$ cat src/rtl/ps2_host_tx_if.sv
// ps2_host_tx_if -- bundle for the PS/2 host-to-device transmitter.
//
// Groups the command handshake, the status flags and the open-drain pad
// signals of one PS/2 port.
//   tx_data[7:0]  command byte to send, LSB first
//   tx_valid      request from the command source
//   tx_ready      transmitter idle and able to accept a byte
//   busy          frame in flight; the keyboard receiver ignores the lines
//   done          one-cycle pulse, device ACKed and the bus went idle
//   err           one-cycle pulse, timeout or missing ACK
//   ps2_clk       raw PS/2 clock line as seen at the pad
//   ps2_data      raw PS/2 data line as seen at the pad
//   ps2_clk_oe    1 = pull ps2_clk low
//   ps2_data_oe   1 = pull ps2_data low
//
// master : command source plus pad side (drives request and line levels)
// slave  : the transmitter itself
interface ps2_host_tx_if;
  logic [7:0] tx_data;
  logic       tx_valid;
  logic       tx_ready;
  logic       busy;
  logic       done;
  logic       err;
  logic       ps2_clk;
  logic       ps2_data;
  logic       ps2_clk_oe;
  logic       ps2_data_oe;

  modport master (
    output tx_data, tx_valid, ps2_clk, ps2_data,
    input  tx_ready, busy, done, err, ps2_clk_oe, ps2_data_oe
  );

  modport slave (
    input  tx_data, tx_valid, ps2_clk, ps2_data,
    output tx_ready, busy, done, err, ps2_clk_oe, ps2_data_oe
  );
endinterface

$ cat src/rtl/ps2_host_tx.sv
// ps2_host_tx -- PS/2 host-to-device transmitter.
//
// Sends one command byte to a PS/2 keyboard: inhibits the bus by holding
// ps2_clk low, issues the start bit, shifts out 8 data bits LSB first, odd
// parity and a released stop bit on successive device clock falling edges,
// then checks the device ACK and waits for the bus to return idle.
// Both lines are driven open-drain through active-high pull-low enables.
//
// Ports:
//   clk   system clock
//   rst   asynchronous, active-high reset (lines released immediately)
//   bus   ps2_host_tx_if.slave (tx_data/tx_valid/tx_ready, busy, done,
//         err, ps2_clk/ps2_data inputs, ps2_clk_oe/ps2_data_oe outputs)
//
// Parameters:
//   INHIBIT_CYC  clk cycles ps2_clk is held low before the start bit
//   TIMEOUT_CYC  max clk cycles between device edges / waiting for idle
//   RETRIES      extra attempts after a failed frame
//
// Build option: define PS2_TX_RETRY_EN to retry a failed frame up to
// RETRIES times before reporting err. Without it the first failure
// reports err and returns to idle.
module ps2_host_tx #(
  parameter int INHIBIT_CYC = 5000,
  parameter int TIMEOUT_CYC = 1000000,
  parameter int RETRIES     = 2
) (
  input  logic         clk,
  input  logic         rst,
  ps2_host_tx_if.slave bus
);

  localparam int CNT_MAX = (TIMEOUT_CYC > INHIBIT_CYC) ? TIMEOUT_CYC : INHIBIT_CYC;
  localparam int CNT_W   = $clog2(CNT_MAX + 1);
  localparam logic [CNT_W-1:0] INH_LAST = CNT_W'(INHIBIT_CYC - 1);
  localparam logic [CNT_W-1:0] TMO_LAST = CNT_W'(TIMEOUT_CYC - 1);

  typedef enum logic [2:0] {
    S_IDLE,
    S_INHIBIT,
    S_START,
    S_TX,
    S_ACK,
    S_WAIT_IDLE,
    S_FAIL
  } state_e;

  state_e           state_q, state_d;
  logic [CNT_W-1:0] cnt_q, cnt_d;
  logic [3:0]       bit_q, bit_d;
  logic             data_oe_q, data_oe_d;
  logic             done_q, done_d;
  logic             err_q, err_d;
  logic             load;
  logic [7:0]       data_q;
  logic             par_q;

  logic [2:0]       clk_sync_q;
  logic [2:0]       dat_sync_q;
  logic             clk_prev_q;
  logic             clk_s;
  logic             dat_s;
  logic             fall;
  logic             tmo;

`ifdef PS2_TX_RETRY_EN
  localparam int RTY_W = (RETRIES > 0) ? $clog2(RETRIES + 1) : 1;
  logic [RTY_W-1:0] retry_q, retry_d;

  always_ff @(posedge clk or posedge rst) begin
    if (rst) retry_q <= '0;
    else     retry_q <= retry_d;
  end
`else
  // RETRIES only matters when retries are built in.
  logic unused_retries;
  assign unused_retries = (RETRIES != 0);
`endif

  // Three-flop synchronisers; reset to the idle (high) level so no edge is
  // seen coming out of reset.
  always_ff @(posedge clk or posedge rst) begin
    if (rst) begin
      clk_sync_q <= 3'b111;
      dat_sync_q <= 3'b111;
      clk_prev_q <= 1'b1;
    end else begin
      clk_sync_q <= {clk_sync_q[1:0], bus.ps2_clk};
      dat_sync_q <= {dat_sync_q[1:0], bus.ps2_data};
      clk_prev_q <= clk_sync_q[2];
    end
  end

  assign clk_s = clk_sync_q[2];
  assign dat_s = dat_sync_q[2];
  assign fall  = clk_prev_q & ~clk_s;
  assign tmo   = (cnt_q == TMO_LAST);

  always_ff @(posedge clk or posedge rst) begin
    if (rst) begin
      state_q   <= S_IDLE;
      cnt_q     <= '0;
      bit_q     <= '0;
      data_oe_q <= 1'b0;
      done_q    <= 1'b0;
      err_q     <= 1'b0;
    end else begin
      state_q   <= state_d;
      cnt_q     <= cnt_d;
      bit_q     <= bit_d;
      data_oe_q <= data_oe_d;
      done_q    <= done_d;
      err_q     <= err_d;
    end
  end

  // The byte is only captured at accept, so tx_data may change freely
  // while a frame (and any retry of it) is on the wire.
  always_ff @(posedge clk) begin
    if (load) begin
      data_q <= bus.tx_data;
      par_q  <= ~^bus.tx_data;
    end
  end

  always_comb begin
    state_d   = state_q;
    cnt_d     = cnt_q + 1'b1;
    bit_d     = bit_q;
    data_oe_d = data_oe_q;
    done_d    = 1'b0;
    err_d     = 1'b0;
    load      = 1'b0;
`ifdef PS2_TX_RETRY_EN
    retry_d   = retry_q;
`endif

    // Edge-timed states restart the timeout on every device falling edge.
    if (state_q == S_START || state_q == S_TX ||
        state_q == S_ACK   || state_q == S_WAIT_IDLE) begin
      if (fall) cnt_d = '0;
    end

    case (state_q)
      S_IDLE: begin
        cnt_d     = '0;
        data_oe_d = 1'b0;
        if (bus.tx_valid) begin
          load    = 1'b1;
          state_d = S_INHIBIT;
`ifdef PS2_TX_RETRY_EN
          retry_d = '0;
`endif
        end
      end

      S_INHIBIT: begin
        if (cnt_q == INH_LAST) begin
          state_d   = S_START;
          cnt_d     = '0;
          bit_d     = '0;
          data_oe_d = 1'b1;
        end
      end

      S_START: begin
        if (fall) begin
          state_d   = S_TX;
          bit_d     = 4'd1;
          data_oe_d = ~data_q[0];
        end else if (tmo) begin
          state_d   = S_FAIL;
          cnt_d     = '0;
          data_oe_d = 1'b0;
        end
      end

      // bit_q holds the number of edges already seen, so the new edge is
      // number bit_q+1 and carries data bit bit_q.
      S_TX: begin
        if (fall) begin
          bit_d = bit_q + 4'd1;
          if (bit_q < 4'd8) begin
            data_oe_d = ~data_q[bit_q[2:0]];
          end else if (bit_q == 4'd8) begin
            data_oe_d = ~par_q;
          end else begin
            data_oe_d = 1'b0;
            state_d   = S_ACK;
          end
        end else if (tmo) begin
          state_d   = S_FAIL;
          cnt_d     = '0;
          data_oe_d = 1'b0;
        end
      end

      S_ACK: begin
        if (fall) begin
          state_d = dat_s ? S_FAIL : S_WAIT_IDLE;
        end else if (tmo) begin
          state_d = S_FAIL;
          cnt_d   = '0;
        end
      end

      S_WAIT_IDLE: begin
        if (clk_s && dat_s) begin
          state_d = S_IDLE;
          done_d  = 1'b1;
        end else if (tmo) begin
          state_d = S_FAIL;
          cnt_d   = '0;
        end
      end

      S_FAIL: begin
        data_oe_d = 1'b0;
        cnt_d     = '0;
`ifdef PS2_TX_RETRY_EN
        if (retry_q < RTY_W'(RETRIES)) begin
          retry_d = retry_q + 1'b1;
          state_d = S_INHIBIT;
        end else begin
          err_d   = 1'b1;
          state_d = S_IDLE;
        end
`else
        err_d   = 1'b1;
        state_d = S_IDLE;
`endif
      end

      default: begin
        state_d   = S_IDLE;
        data_oe_d = 1'b0;
      end
    endcase
  end

  // Line enables decode straight from registered state so an async reset
  // releases both lines at once.
  assign bus.ps2_clk_oe  = (state_q == S_INHIBIT);
  assign bus.ps2_data_oe = data_oe_q;
  assign bus.tx_ready    = (state_q == S_IDLE);
  assign bus.busy        = (state_q != S_IDLE);
  assign bus.done        = done_q;
  assign bus.err         = err_q;

endmodule

$ cat src/flat_wrapper.sv
// flat-port wrapper written by rule: the top's interface ports become plain ports
module ps2_host_tx_flat 
#(
  parameter int INHIBIT_CYC = 5000,
  parameter int TIMEOUT_CYC = 1000000,
  parameter int RETRIES     = 2
)
  (clk, rst, bus_tx_data, bus_tx_valid, bus_ps2_clk, bus_ps2_data, bus_tx_ready, bus_busy, bus_done, bus_err, bus_ps2_clk_oe, bus_ps2_data_oe);
  ps2_host_tx_if bus_i ();
  input  logic clk;
  input  logic rst;
  input wire logic [$bits(bus_i.tx_data)-1:0] bus_tx_data;
  input wire logic [$bits(bus_i.tx_valid)-1:0] bus_tx_valid;
  input wire logic [$bits(bus_i.ps2_clk)-1:0] bus_ps2_clk;
  input wire logic [$bits(bus_i.ps2_data)-1:0] bus_ps2_data;
  output wire logic [$bits(bus_i.tx_ready)-1:0] bus_tx_ready;
  output wire logic [$bits(bus_i.busy)-1:0] bus_busy;
  output wire logic [$bits(bus_i.done)-1:0] bus_done;
  output wire logic [$bits(bus_i.err)-1:0] bus_err;
  output wire logic [$bits(bus_i.ps2_clk_oe)-1:0] bus_ps2_clk_oe;
  output wire logic [$bits(bus_i.ps2_data_oe)-1:0] bus_ps2_data_oe;
  assign bus_i.tx_data = bus_tx_data;
  assign bus_i.tx_valid = bus_tx_valid;
  assign bus_i.ps2_clk = bus_ps2_clk;
  assign bus_i.ps2_data = bus_ps2_data;
  assign bus_tx_ready = bus_i.tx_ready;
  assign bus_busy = bus_i.busy;
  assign bus_done = bus_i.done;
  assign bus_err = bus_i.err;
  assign bus_ps2_clk_oe = bus_i.ps2_clk_oe;
  assign bus_ps2_data_oe = bus_i.ps2_data_oe;
  ps2_host_tx #(.INHIBIT_CYC(INHIBIT_CYC), .TIMEOUT_CYC(TIMEOUT_CYC), .RETRIES(RETRIES)) u_core (.clk(clk), .rst(rst), .bus(bus_i));
endmodule
$ cat config.mk
export PLATFORM = asap7
export DESIGN_NAME = ps2_host_tx_flat
export DESIGN_NICKNAME = d
export VERILOG_FILES = /design/src/rtl/ps2_host_tx_if.sv /design/src/rtl/ps2_host_tx.sv /design/src/flat_wrapper.sv
export SDC_FILE = /design/constraint.sdc
export NUM_CORES = 1
export LEC_CHECK = 0
export BUFFER_PORTS_ARGS = -buffer_cell BUFx2_ASAP7_75t_R
export CAP_MARGIN = 40
export CORE_ASPECT_RATIO = 0.7
export CORE_MARGIN = 2
export CORE_UTILIZATION = 35
export CORNER = BC
export DETAILED_ROUTE_END_ITERATION = 7
export HOLD_SLACK_MARGIN = 15.0
export MAX_ROUTING_LAYER = M5
export SLEW_MARGIN = 20
export SYNTH_ARGS = -nofsm -noshare
export SYNTH_HDL_FRONTEND = slang
export SYNTH_SLANG_ARGS = --single-unit
$ cat constraint.sdc
# times in ps, capacitances in fF
create_clock -name clk -period 400 [get_ports clk]
set_clock_uncertainty 5 [all_clocks]
set_input_delay 80 -clock clk [delete_from_list [all_inputs] [get_ports clk]]
set_output_delay 80 -clock clk [all_outputs]
set_load 0.5 [all_outputs]
==> results.py, run 1 <==
metrics = {
    "status": {
        "status": "completed",
    },
    "logic_synthesis": {
        "netlist_instances": 268,
        "postSynthAreaPerCell_um2": 0.143,
        "yosysUniqueCellTypes": 38,
        "ys_ff_latch": 46,
        "syn-cell-area_um2": 38.3,
        "ys_dominant_reg_cell": "DFFASRHQNx1",
        "ys_warn_count": 1,
        "yosysSeqAreaShare": 0.435,
        "synth.area.top_cells": "DFFASRHQNx1 (37%), DFFHQNx1 (6.8%), NAND2x1 (5.9%)",
        "synth_top_area_frac": 0.366,
        "async_flop_share": 0.804,
        "synth_area_leader_cell": "DFFASRHQNx1",
    },
    "flow_run": {
        "cap_violations": 0,
    },
    "sta": {
        "max_clock_freq_ghz": 3.41,
        "fin_crit_sh": 0.733,
        "worst_slack_ps": 107,
        "grt_setup_unrepaired": "false",
        "period_needed_ps": 293,
        "setup_tns_ps": 0,
        "tightest_slew_ps": 117,
        "maxSlewViolCount": 0,
        "setup-violations-final": 0,
        "relSlewSlack": 0.634,
        "finalHoldViolCount": 0,
    },
    "clock_network": {
        "ctsResizeCount": 0,
        "clock_latency_ps": 44,
        "clockBufferDepth": 2,
        "postCtsHoldBufs": 0,
        "postCtsSetupRepairBufs": 0,
        "cts_num_sinks": 46,
        "clk_pin_slew_ps": 22,
        "htreeDepth": 2,
        "cts_root_buf": "BUFx4",
        "cts_tree": "done",
        "cts_inserted_buffers": 5,
    },
    "floorplanning": {
        "die_h_um": 12.8,
        "num_rows": 31,
        "start_util": 0.369,
        "floorplan.die.width_um": 16.5,
        "io_pins": 19,
        "dieArea_um2": 211,
        "core-area_um2": 104,
    },
    "routing": {
        "drt_iter0_markers": 84,
        "drt-vias-per-instance": 6.76,
        "ant_nets": 0,
        "wl_per_cell_um": 1.81,
        "drtPass1Iterations": 3,
        "num_vias": 2589,
        "drcViolationCount": 0,
        "wl_um": 692,
    },
    "placement": {
        "place_area_um2": 42.3,
        "gp_congestion": 0.591,
        "dp_slack_ps": 137,
        "io_buffer_count": 18,
        "hpwl_um": 528,
    },
    "worst_setup_path": {
        "required_ps": 315,
        "critPathMaxFanout": 11,
        "worst_setup_path_end_kind": "primary output",
        "crit_path_start_kind": "flop",
        "criticalPathCategory": "flop to primary output",
        "arrival_ps": 208,
        "r2r_slack_ps": 132,
    },
    "global_route": {
        "grt_util_all_layers": 0.0532,
        "grt-ovfl-total": 0,
        "grt_max_degree": 21,
        "grt_pass1_vias": 2285,
        "grt_first_pass_wirelength_um": 1110,
    },
    "final_layout": {
        "nets": 333,
        "final_layout_size_suffix_gt1_frac": 0.259,
        "num_antenna_cells": 0,
        "syn_to_final_growth_pct": 13.8,
        "postLayoutCellArea_um2": 43.6,
        "layout_common_cells": "DFFASRHQNx1 (37), TIEHIx1 (37), NAND2x1 (26)",
    },
    "worst_hold_path": {
        "hp-class": "flop to flop",
    },
    "power_and_ir_drop": {
        "power_per_cell_area_nw_per_um2": 14700,
        "ir_drop_uv": 2620,
        "p_leak_nw": 21.3,
    },
}
-- worst max-delay path, cell delays in order (launching register included) --
cell and delay (ps):
DFFASRHQNx1 69, INVx1 35, OR3x1 31, INVx1 12, BUFx2 16
-- power breakdown --
group          leakage (nW)  total [W]  switching [W]  internal, W
registers              5.33   0.000242      0.0000531     0.000189
clock network         0.931   0.000127      0.0000610    0.0000662
logic                  15.0   0.000271       0.000128     0.000143
-- synthesized netlist by cell type (2+ instances only) --
| cell type | instances |
|---|---|
| DFFASRHQNx1 | 37 |
| NAND2x1 | 26 |
| AND3x1 | 23 |
| INVx1 | 22 |
| AO21x1 | 20 |
| OR3x1 | 19 |
| AND2x2 | 14 |
| NOR2x1 | 13 |
| OR2x2 | 10 |
| BUFx2 | 9 |
| DFFHQNx1 | 9 |
| OAI21x1 | 8 |
| XNOR2x2 | 7 |
| AND4x1 | 6 |
| OA31x2 | 5 |
| OA211x2 | 4 |
| OR4x1 | 4 |
| AO31x2 | 3 |
| OR5x1 | 3 |
| XOR2x2 | 3 |
| AO221x1 | 2 |
| AO32x1 | 2 |
| AOI21x1 | 2 |
| NAND3x1 | 2 |
| OA21x2 | 2 |
-- layer usage --
metal  GRT usage  wire length (um)  vias to the layer above
M7             -                 0                        -
M6             -                 0                        0
M5        0.0106                21                        0
M4        0.0151                42                       27
M3        0.0670               290                      117
M2         0.109               337                     1450
M1             -                 -                      995
-- cells by family (layout without fill, tap and decap cells) --
| family | Yosys count | count (layout) | synth area share |
|---|---|---|---|
| AO/OA/AOI/OAI | 52 | 52 | 0.172 |
| XOR/XNOR | 10 | 10 | 0.0419 |
| buffers and inverters | 34 | 51 | 0.0498 |
| flip-flops | 46 | 46 | 0.435 |
| other | 1 | 37 | 0.00114 |
| AND/OR/NAND/NOR | 125 | 125 | 0.301 |
-- worst paths after layout --
kind | start | to | cells after the start
min in group asynchronous | rst | u_core.bit_q[1] | 2
min | u_core.clk_sync_q[1] | u_core.clk_sync_q[2] | 1
max in group asynchronous | rst | u_core.dat_sync_q[2] | 3
max | u_core.state_q[1] | bus_ps2_clk_oe | 4
max reg2reg | u_core.cnt_q[0] | u_core.cnt_q[16] | 5
min reg2reg | u_core.clk_sync_q[1] | u_core.clk_sync_q[2] | 1
-- stage by stage --
| step | cells | total power, W | util | hold WS [ps] |
|---|---|---|---|---|
| 2_1_floorplan | 304 | 0.000491 | - | 25.8 |
| 3_3_place_gp | 375 | 0.000516 | 0.407 | 25.9 |
| 3_5_place_dp | 375 | 0.000516 | 0.407 | 26.1 |
| 4_1_cts | 383 | 0.000643 | 0.419 | 24.2 |
| 5_1_grt | 383 | 0.000666 | 0.419 | 24.1 |
| 6_report | 383 | 0.000640 | 0.419 | 23.5 |
-- state kept, by name, indices dropped and copies added (netlist names) --
register	count
u_core.clk_sync_q	3
u_core.dat_sync_q	3
u_core.bus.ps2_data_oe	1
u_core.cnt_q	20
u_core.bus.err	1
u_core.bit_q	4
u_core.bus.done	1
u_core.state_q	3
u_core.clk_prev_q	1
u_core.data_q	8
u_core.par_q	1
-- layout make-up --
class,instances,area (um^2)
well taps,62,1.81
inverters,23,1.02
clock buffers,7,0.977
multi-input cells,187,19.7
clock inverters,1,0.321
repair buffers,20,1.49
tie cells,37,1.62
flip-flops and latches,46,16.7
fillers,506,60.4
Note: power is estimated with default switching activity, not from simulation.
==> run 2: changes to the inputs <==
clock period = 240 ps   (was 400 ps; I/O delays follow)
==> results.py, run 2 (synthesized netlist as in run 1, its figures left out) <==
metrics = {
    "routing": {
        "drt-vias-per-instance": 6.53,
        "wl_per_cell_um": 1.74,
        "ant_nets": 0,
        "drtPass1Iterations": 3,
        "num_vias": 2744,
        "wl_um": 729,
        "drt_iter0_markers": 69,
        "drcViolationCount": 0,
    },
    "global_route": {
        "grt_util_all_layers": 0.0559,
        "use_m4": 0.0155,
        "grt_pass1_vias": 2418,
        "busiest_layer": "M2",
        "grt_first_pass_wirelength_um": 1190,
        "grt_max_degree": 19,
        "grtUsagem2": 0.117,
        "use_m3": 0.0680,
        "grt-ovfl-total": 0,
    },
    "floorplanning": {
        "core-area_um2": 104,
        "dieArea_um2": 211,
        "die_h_um": 12.8,
        "num_rows": 31,
        "start_util": 0.369,
        "io_pins": 19,
        "floorplan.die.width_um": 16.5,
    },
    "sta": {
        "relSlewSlack": 0.745,
        "fin_crit_sh": 0.953,
        "grt_setup_unrepaired": "false",
        "finalHoldViolCount": 0,
        "setup-violations-final": 0,
        "tightest_slew_ps": 81.6,
        "maxSlewViolCount": 0,
        "period_needed_ps": 229,
        "max_clock_freq_ghz": 4.37,
        "setup_tns_ps": 0,
    },
    "worst_setup_path": {
        "crit_path_start_kind": "flop",
        "endpoint": "u_core.cnt_q[19]",
        "path_cells": "OR5x1 > OR5x2 > OR4x1 > BUFx3 > OAI21x1 > AND3x2",
        "cpPeakStageDelay_ps": 51,
        "r2r_end": "u_core.cnt_q[19]",
        "rr_worst_depth": 6,
        "r2r_start": "u_core.cnt_q[2]",
        "critPathMaxFanout": 7,
        "path_depth": 6,
        "required_ps": 267,
        "r2r_slack_ps": 11,
        "worst_setup_path_end_kind": "flop",
        "crit_start": "u_core.cnt_q[2]",
        "criticalPathCategory": "flop to flop",
        "path_buf_inv": 1,
        "arrival_ps": 255,
        "cp_top_family": "simple AND/OR/NAND/NOR gates",
        "slowest_stage": "DFFASRHQNx1",
    },
    "final_layout": {
        "top_register": "u_core.cnt_q",
        "layout_common_cells": "DFFASRHQNx1 (37), TIEHIx1 (37), BUFx2 (31)",
        "nets": 370,
        "fin_cells": 420,
        "syn_to_final_growth_pct": 21.5,
        "largestRegisters": "u_core.cnt_q: 20 flops, u_core.data_q: 8 flops, u_core.bit_q: 4 flops",
        "largest_register_ffs": 20,
        "final_layout_size_suffix_gt1_frac": 0.335,
        "num_antenna_cells": 0,
    },
    "status": {
        "status": "completed",
    },
    "placement": {
        "gp_congestion": 0.588,
        "hpwl_um": 567,
        "io_buffer_count": 18,
        "dp.cells": 399,
    },
    "worst_hold_path": {
        "hp-class": "input port to flop",
    },
    "clock_network": {
        "cts_root_buf": "BUFx4",
        "htreeDepth": 2,
        "cts_num_sinks": 46,
        "clk_pin_slew_ps": 22,
        "clock_latency_ps": 44,
        "cts_tree": "done",
        "clockBufferDepth": 2,
        "cts_inserted_buffers": 5,
        "ctsResizeCount": 0,
    },
    "power_and_ir_drop": {
        "clock_power_share": 0.194,
        "pwr-share-comb": 0.475,
        "ir_drop_uv": 4670,
        "p_seq_frac": 0.331,
        "power_per_cell_area_nw_per_um2": 24200,
        "p_int_w": 0.000706,
        "p_leak_nw": 25.1,
        "swShare": 0.373,
        "power.net_switching_w": 0.000419,
    },
    "flow_run": {
        "cap_violations": 0,
    },
}
## run 2: changes by cell type in the layout (fill, tap and decap cells not counted), sizes merged
cell,before,now
BUF,27,63
INV,23,25
CKINVDC,1,0
## run 2: cell type report
class | count | area [um^2]
sequential | 46 | 16.7
timing repair buffer | 57 | 4.59
inverter | 23 | 1.02
clock inverter | 2 | 0.204
multi-input combinational | 187 | 19.7
tap | 62 | 1.81
fill | 504 | 57.4
clock buffer | 6 | 0.948
tie | 37 | 1.62
## run 2: timing repair
| action | CTS | global route |
|---|---|---|
| hold buffers | 13 | 0 |
| endpoints found under the hold margin | 12 | 0 |
| setup buffers | 0 | 0 |
## run 2: stage by stage
step / util / setup WS, ps / area [um^2] / total power [W] / hold slack, ps
CTS: 0.448 / 11.1 / 46.6 / 0.00113 / 17.7
global placement: 0.428 / 18.6 / 44.5 / 0.000909 / 26.0
global route: 0.448 / 5.33 / 46.6 / 0.00117 / 17.4
detailed placement: 0.428 / 14.1 / 44.5 / 0.000908 / 26.7
finish: 0.448 / 11.3 / 46.6 / 0.00113 / 18.4
floorplan: - / -5.14 / 39.9 / 0.000819 / 25.8
## run 2: power by group through the flow
stage	logic, W	clock network (W)	registers (W)
floorplan	0.000455	0	0.000364
global placement	0.000529	0	0.000380
detailed placement	0.000528	0	0.000380
CTS	0.000535	0.000222	0.000373
global route	0.000559	0.000230	0.000377
finish	0.000535	0.000219	0.000372
## run 2: worst min-delay path by stage
stage	slack, ps	depth (start not counted)	startpoint	to
2_1_floorplan	26	1	u_core.clk_sync_q[0]	u_core.clk_sync_q[1]
3_3_place_gp	26	1	u_core.clk_sync_q[1]	u_core.clk_sync_q[2]
3_5_place_dp	27	1	u_core.dat_sync_q[1]	u_core.dat_sync_q[2]
4_1_cts	18	3	bus_ps2_clk	u_core.clk_sync_q[0]
5_1_grt	17	3	bus_ps2_clk	u_core.clk_sync_q[0]
6_report	18	3	bus_ps2_clk	u_core.clk_sync_q[0]
## run 2: worst min-delay path: stages
cell and delay [ps]:
BUFx2 10, BUFx2 12, BUFx2 12
## run 2: metal layers
layer	wire length [um]	up-vias	part of all wire
M6	0	0	0
M7	0	-	0
M2	342	1513	0.47
M3	301	139	0.41
M1	-	1069	-
M4	63	23	0.086
M5	22	0	0.030
==> run 3: changes to the inputs <==
CORE_UTILIZATION = 55   (was 35)
PLACE_DENSITY = 0.75   (was not set)
clock period = 236 ps   (was 240 ps; I/O delays follow)
==> results.py, run 3 (synthesized netlist as in run 1, its figures left out) <==
metrics = {
    "global_route": {
        "grt_pass1_vias": 2402,
        "grt_util_all_layers": 0.0721,
        "grt_max_degree": 21,
        "grt-ovfl-total": 0,
        "grt_first_pass_wirelength_um": 1130,
    },
    "worst_setup_path": {
        "r2r_end": "u_core.cnt_q[19]",
        "rr_worst_depth": 6,
        "critPathMaxFanout": 6,
        "required_ps": 261,
        "arrival_ps": 254,
        "crit_path_start_kind": "flop",
        "r2r_slack_ps": 7,
        "criticalPathCategory": "flop to flop",
        "r2r_start": "u_core.cnt_q[0]",
        "worst_setup_path_end_kind": "flop",
    },
    "routing": {
        "drcViolationCount": 0,
        "wl_um": 675,
        "drt_iter0_markers": 76,
        "num_vias": 2747,
        "wl_m4_um": 85,
        "ant_nets": 0,
        "drt-vias-per-instance": 6.73,
        "wl_per_cell_um": 1.65,
        "wl_m2_um": 288,
        "drtPass1Iterations": 4,
        "wl_m3_um": 286,
    },
    "status": {
        "status": "completed",
    },
    "clock_network": {
        "cts_num_sinks": 46,
        "ctsResizeCount": 0,
        "clockBufferDepth": 2,
        "htreeDepth": 2,
        "cts_root_buf": "BUFx2",
        "clock_latency_ps": 43,
        "cts_inserted_buffers": 5,
        "cts_tree": "done",
        "clk_pin_slew_ps": 36,
    },
    "placement": {
        "hpwl_um": 513,
        "io_buffer_count": 18,
        "gp_congestion": 0.663,
        "dp_slack_ps": 3.86,
    },
    "final_layout": {
        "fill_cells": 370,
        "layout_common_cells": "DFFASRHQNx1 (37), TIEHIx1 (37), BUFx2 (35)",
        "largestRegisters": "u_core.cnt_q: 20 flops, u_core.data_q: 8 flops, u_core.bit_q: 4 flops",
        "syn_to_final_growth_pct": 21.0,
        "final_layout_size_suffix_gt1_frac": 0.335,
        "nets": 370,
        "top_register": "u_core.cnt_q",
        "largest_register_ffs": 20,
        "num_antenna_cells": 0,
    },
    "sta": {
        "setup-violations-final": 0,
        "period_needed_ps": 229,
        "grt_setup_unrepaired": "false",
        "maxSlewViolCount": 0,
        "worst_hold_slack_ps": 18.3,
        "max_clock_freq_ghz": 4.37,
        "worst_slack_ps": 7.40,
        "relSlewSlack": 0.611,
        "finalHoldViolCount": 0,
        "fin_crit_sh": 0.969,
        "tightest_slew_ps": 124,
        "setup_tns_ps": 0,
    },
    "floorplanning": {
        "start_util": 0.574,
        "die_h_um": 11.0,
        "core-area_um2": 66.7,
        "floorplan.die.width_um": 14.0,
        "dieArea_um2": 153,
        "io_pins": 19,
        "num_rows": 25,
    },
    "power_and_ir_drop": {
        "power_per_cell_area_nw_per_um2": 24500,
        "ir_drop_uv": 9270,
        "p_leak_nw": 24.9,
    },
    "worst_hold_path": {
        "holdPathEnd": "u_core.dat_sync_q[0]",
        "hold_path.startpoint": "bus_ps2_data",
        "holdPathStages": 3,
        "hp-class": "input port to flop",
    },
    "flow_run": {
        "cap_violations": 0,
    },
}
==> run 3: cell types whose count changed in the layout (fill, tap and decap cells not counted) <==
cell	delta
BUFx4	-5
BUFx2	+4
INVx5	-2
BUFx6f	+1
CKINVDCx6p67	+1
INVx3	+1
==> run 3: worst max path at each step <==
stage	startpoint	slack [ps]	end
finish	u_core.cnt_q[0]	7	u_core.cnt_q[19]
global route	u_core.cnt_q[0]	1	u_core.cnt_q[19]
CTS	u_core.state_q[0]	5	bus_busy
detailed placement	u_core.cnt_q[1]	4	u_core.cnt_q[19]
global placement	u_core.cnt_q[1]	6	u_core.cnt_q[19]
floorplan	u_core.cnt_q[1]	-9	u_core.cnt_q[16]
==> run 3: worst max-delay path, stage by stage, from the launching register on <==
cell	delay, ps
DFFASRHQNx1	48
OR5x1	37
OR5x2	41
OR4x1	34
BUFx3	21
OAI21x1	9
AND3x2	21
==> run 3: final cells by class <==
type / instances / area [um^2] / share of cell area
clock buffers: 6 / 0.802 / 0.0173
clock inverters: 2 / 0.423 / 0.00912
inverters: 23 / 1.02 / 0.0220
multi-input cells: 187 / 19.7 / 0.425
flip-flops and latches: 46 / 16.7 / 0.359
well taps: 50 / 1.46 / 0.0315
tie cells: 37 / 1.62 / 0.0349
repair buffers: 57 / 4.67 / 0.101
==> run 3: power breakdown <==
part | internal, W | switching, W | total (W)
clock | 0.0000941 | 0.000110 | 0.000204
combinational | 0.000294 | 0.000260 | 0.000554
sequential | 0.000320 | 0.0000591 | 0.000379
==> run 3: timing repair <==
item / CTS / global route
setup buffers: 1 / 2
hold buffers: 12 / 0
endpoints found under the hold margin: 10 / 0
setup endpoints to repair: 3 / 1
pin swaps: 1 / 0
==> run 3: routing by layer <==
layer / share of wire / GRT usage / up-vias
M6: 0 / - / 0
M5: 0.022 / 0.0140 / 0
M1: - / - / 1069
M3: 0.42 / 0.0926 / 177
M2: 0.43 / 0.145 / 1484
M7: 0 / - / -
M4: 0.13 / 0.0210 / 17
==> run 3: through the flow <==
stage	power (W)	cell area [um^2]	util	instances
4_1_cts	0.00113	46.2	0.692	406
2_1_floorplan	0.000833	39.9	-	304
3_5_place_dp	0.000925	44.0	0.659	385
3_3_place_gp	0.000921	44.0	0.659	385
5_1_grt	0.00118	46.3	0.695	408
6_report	0.00114	46.3	0.695	408
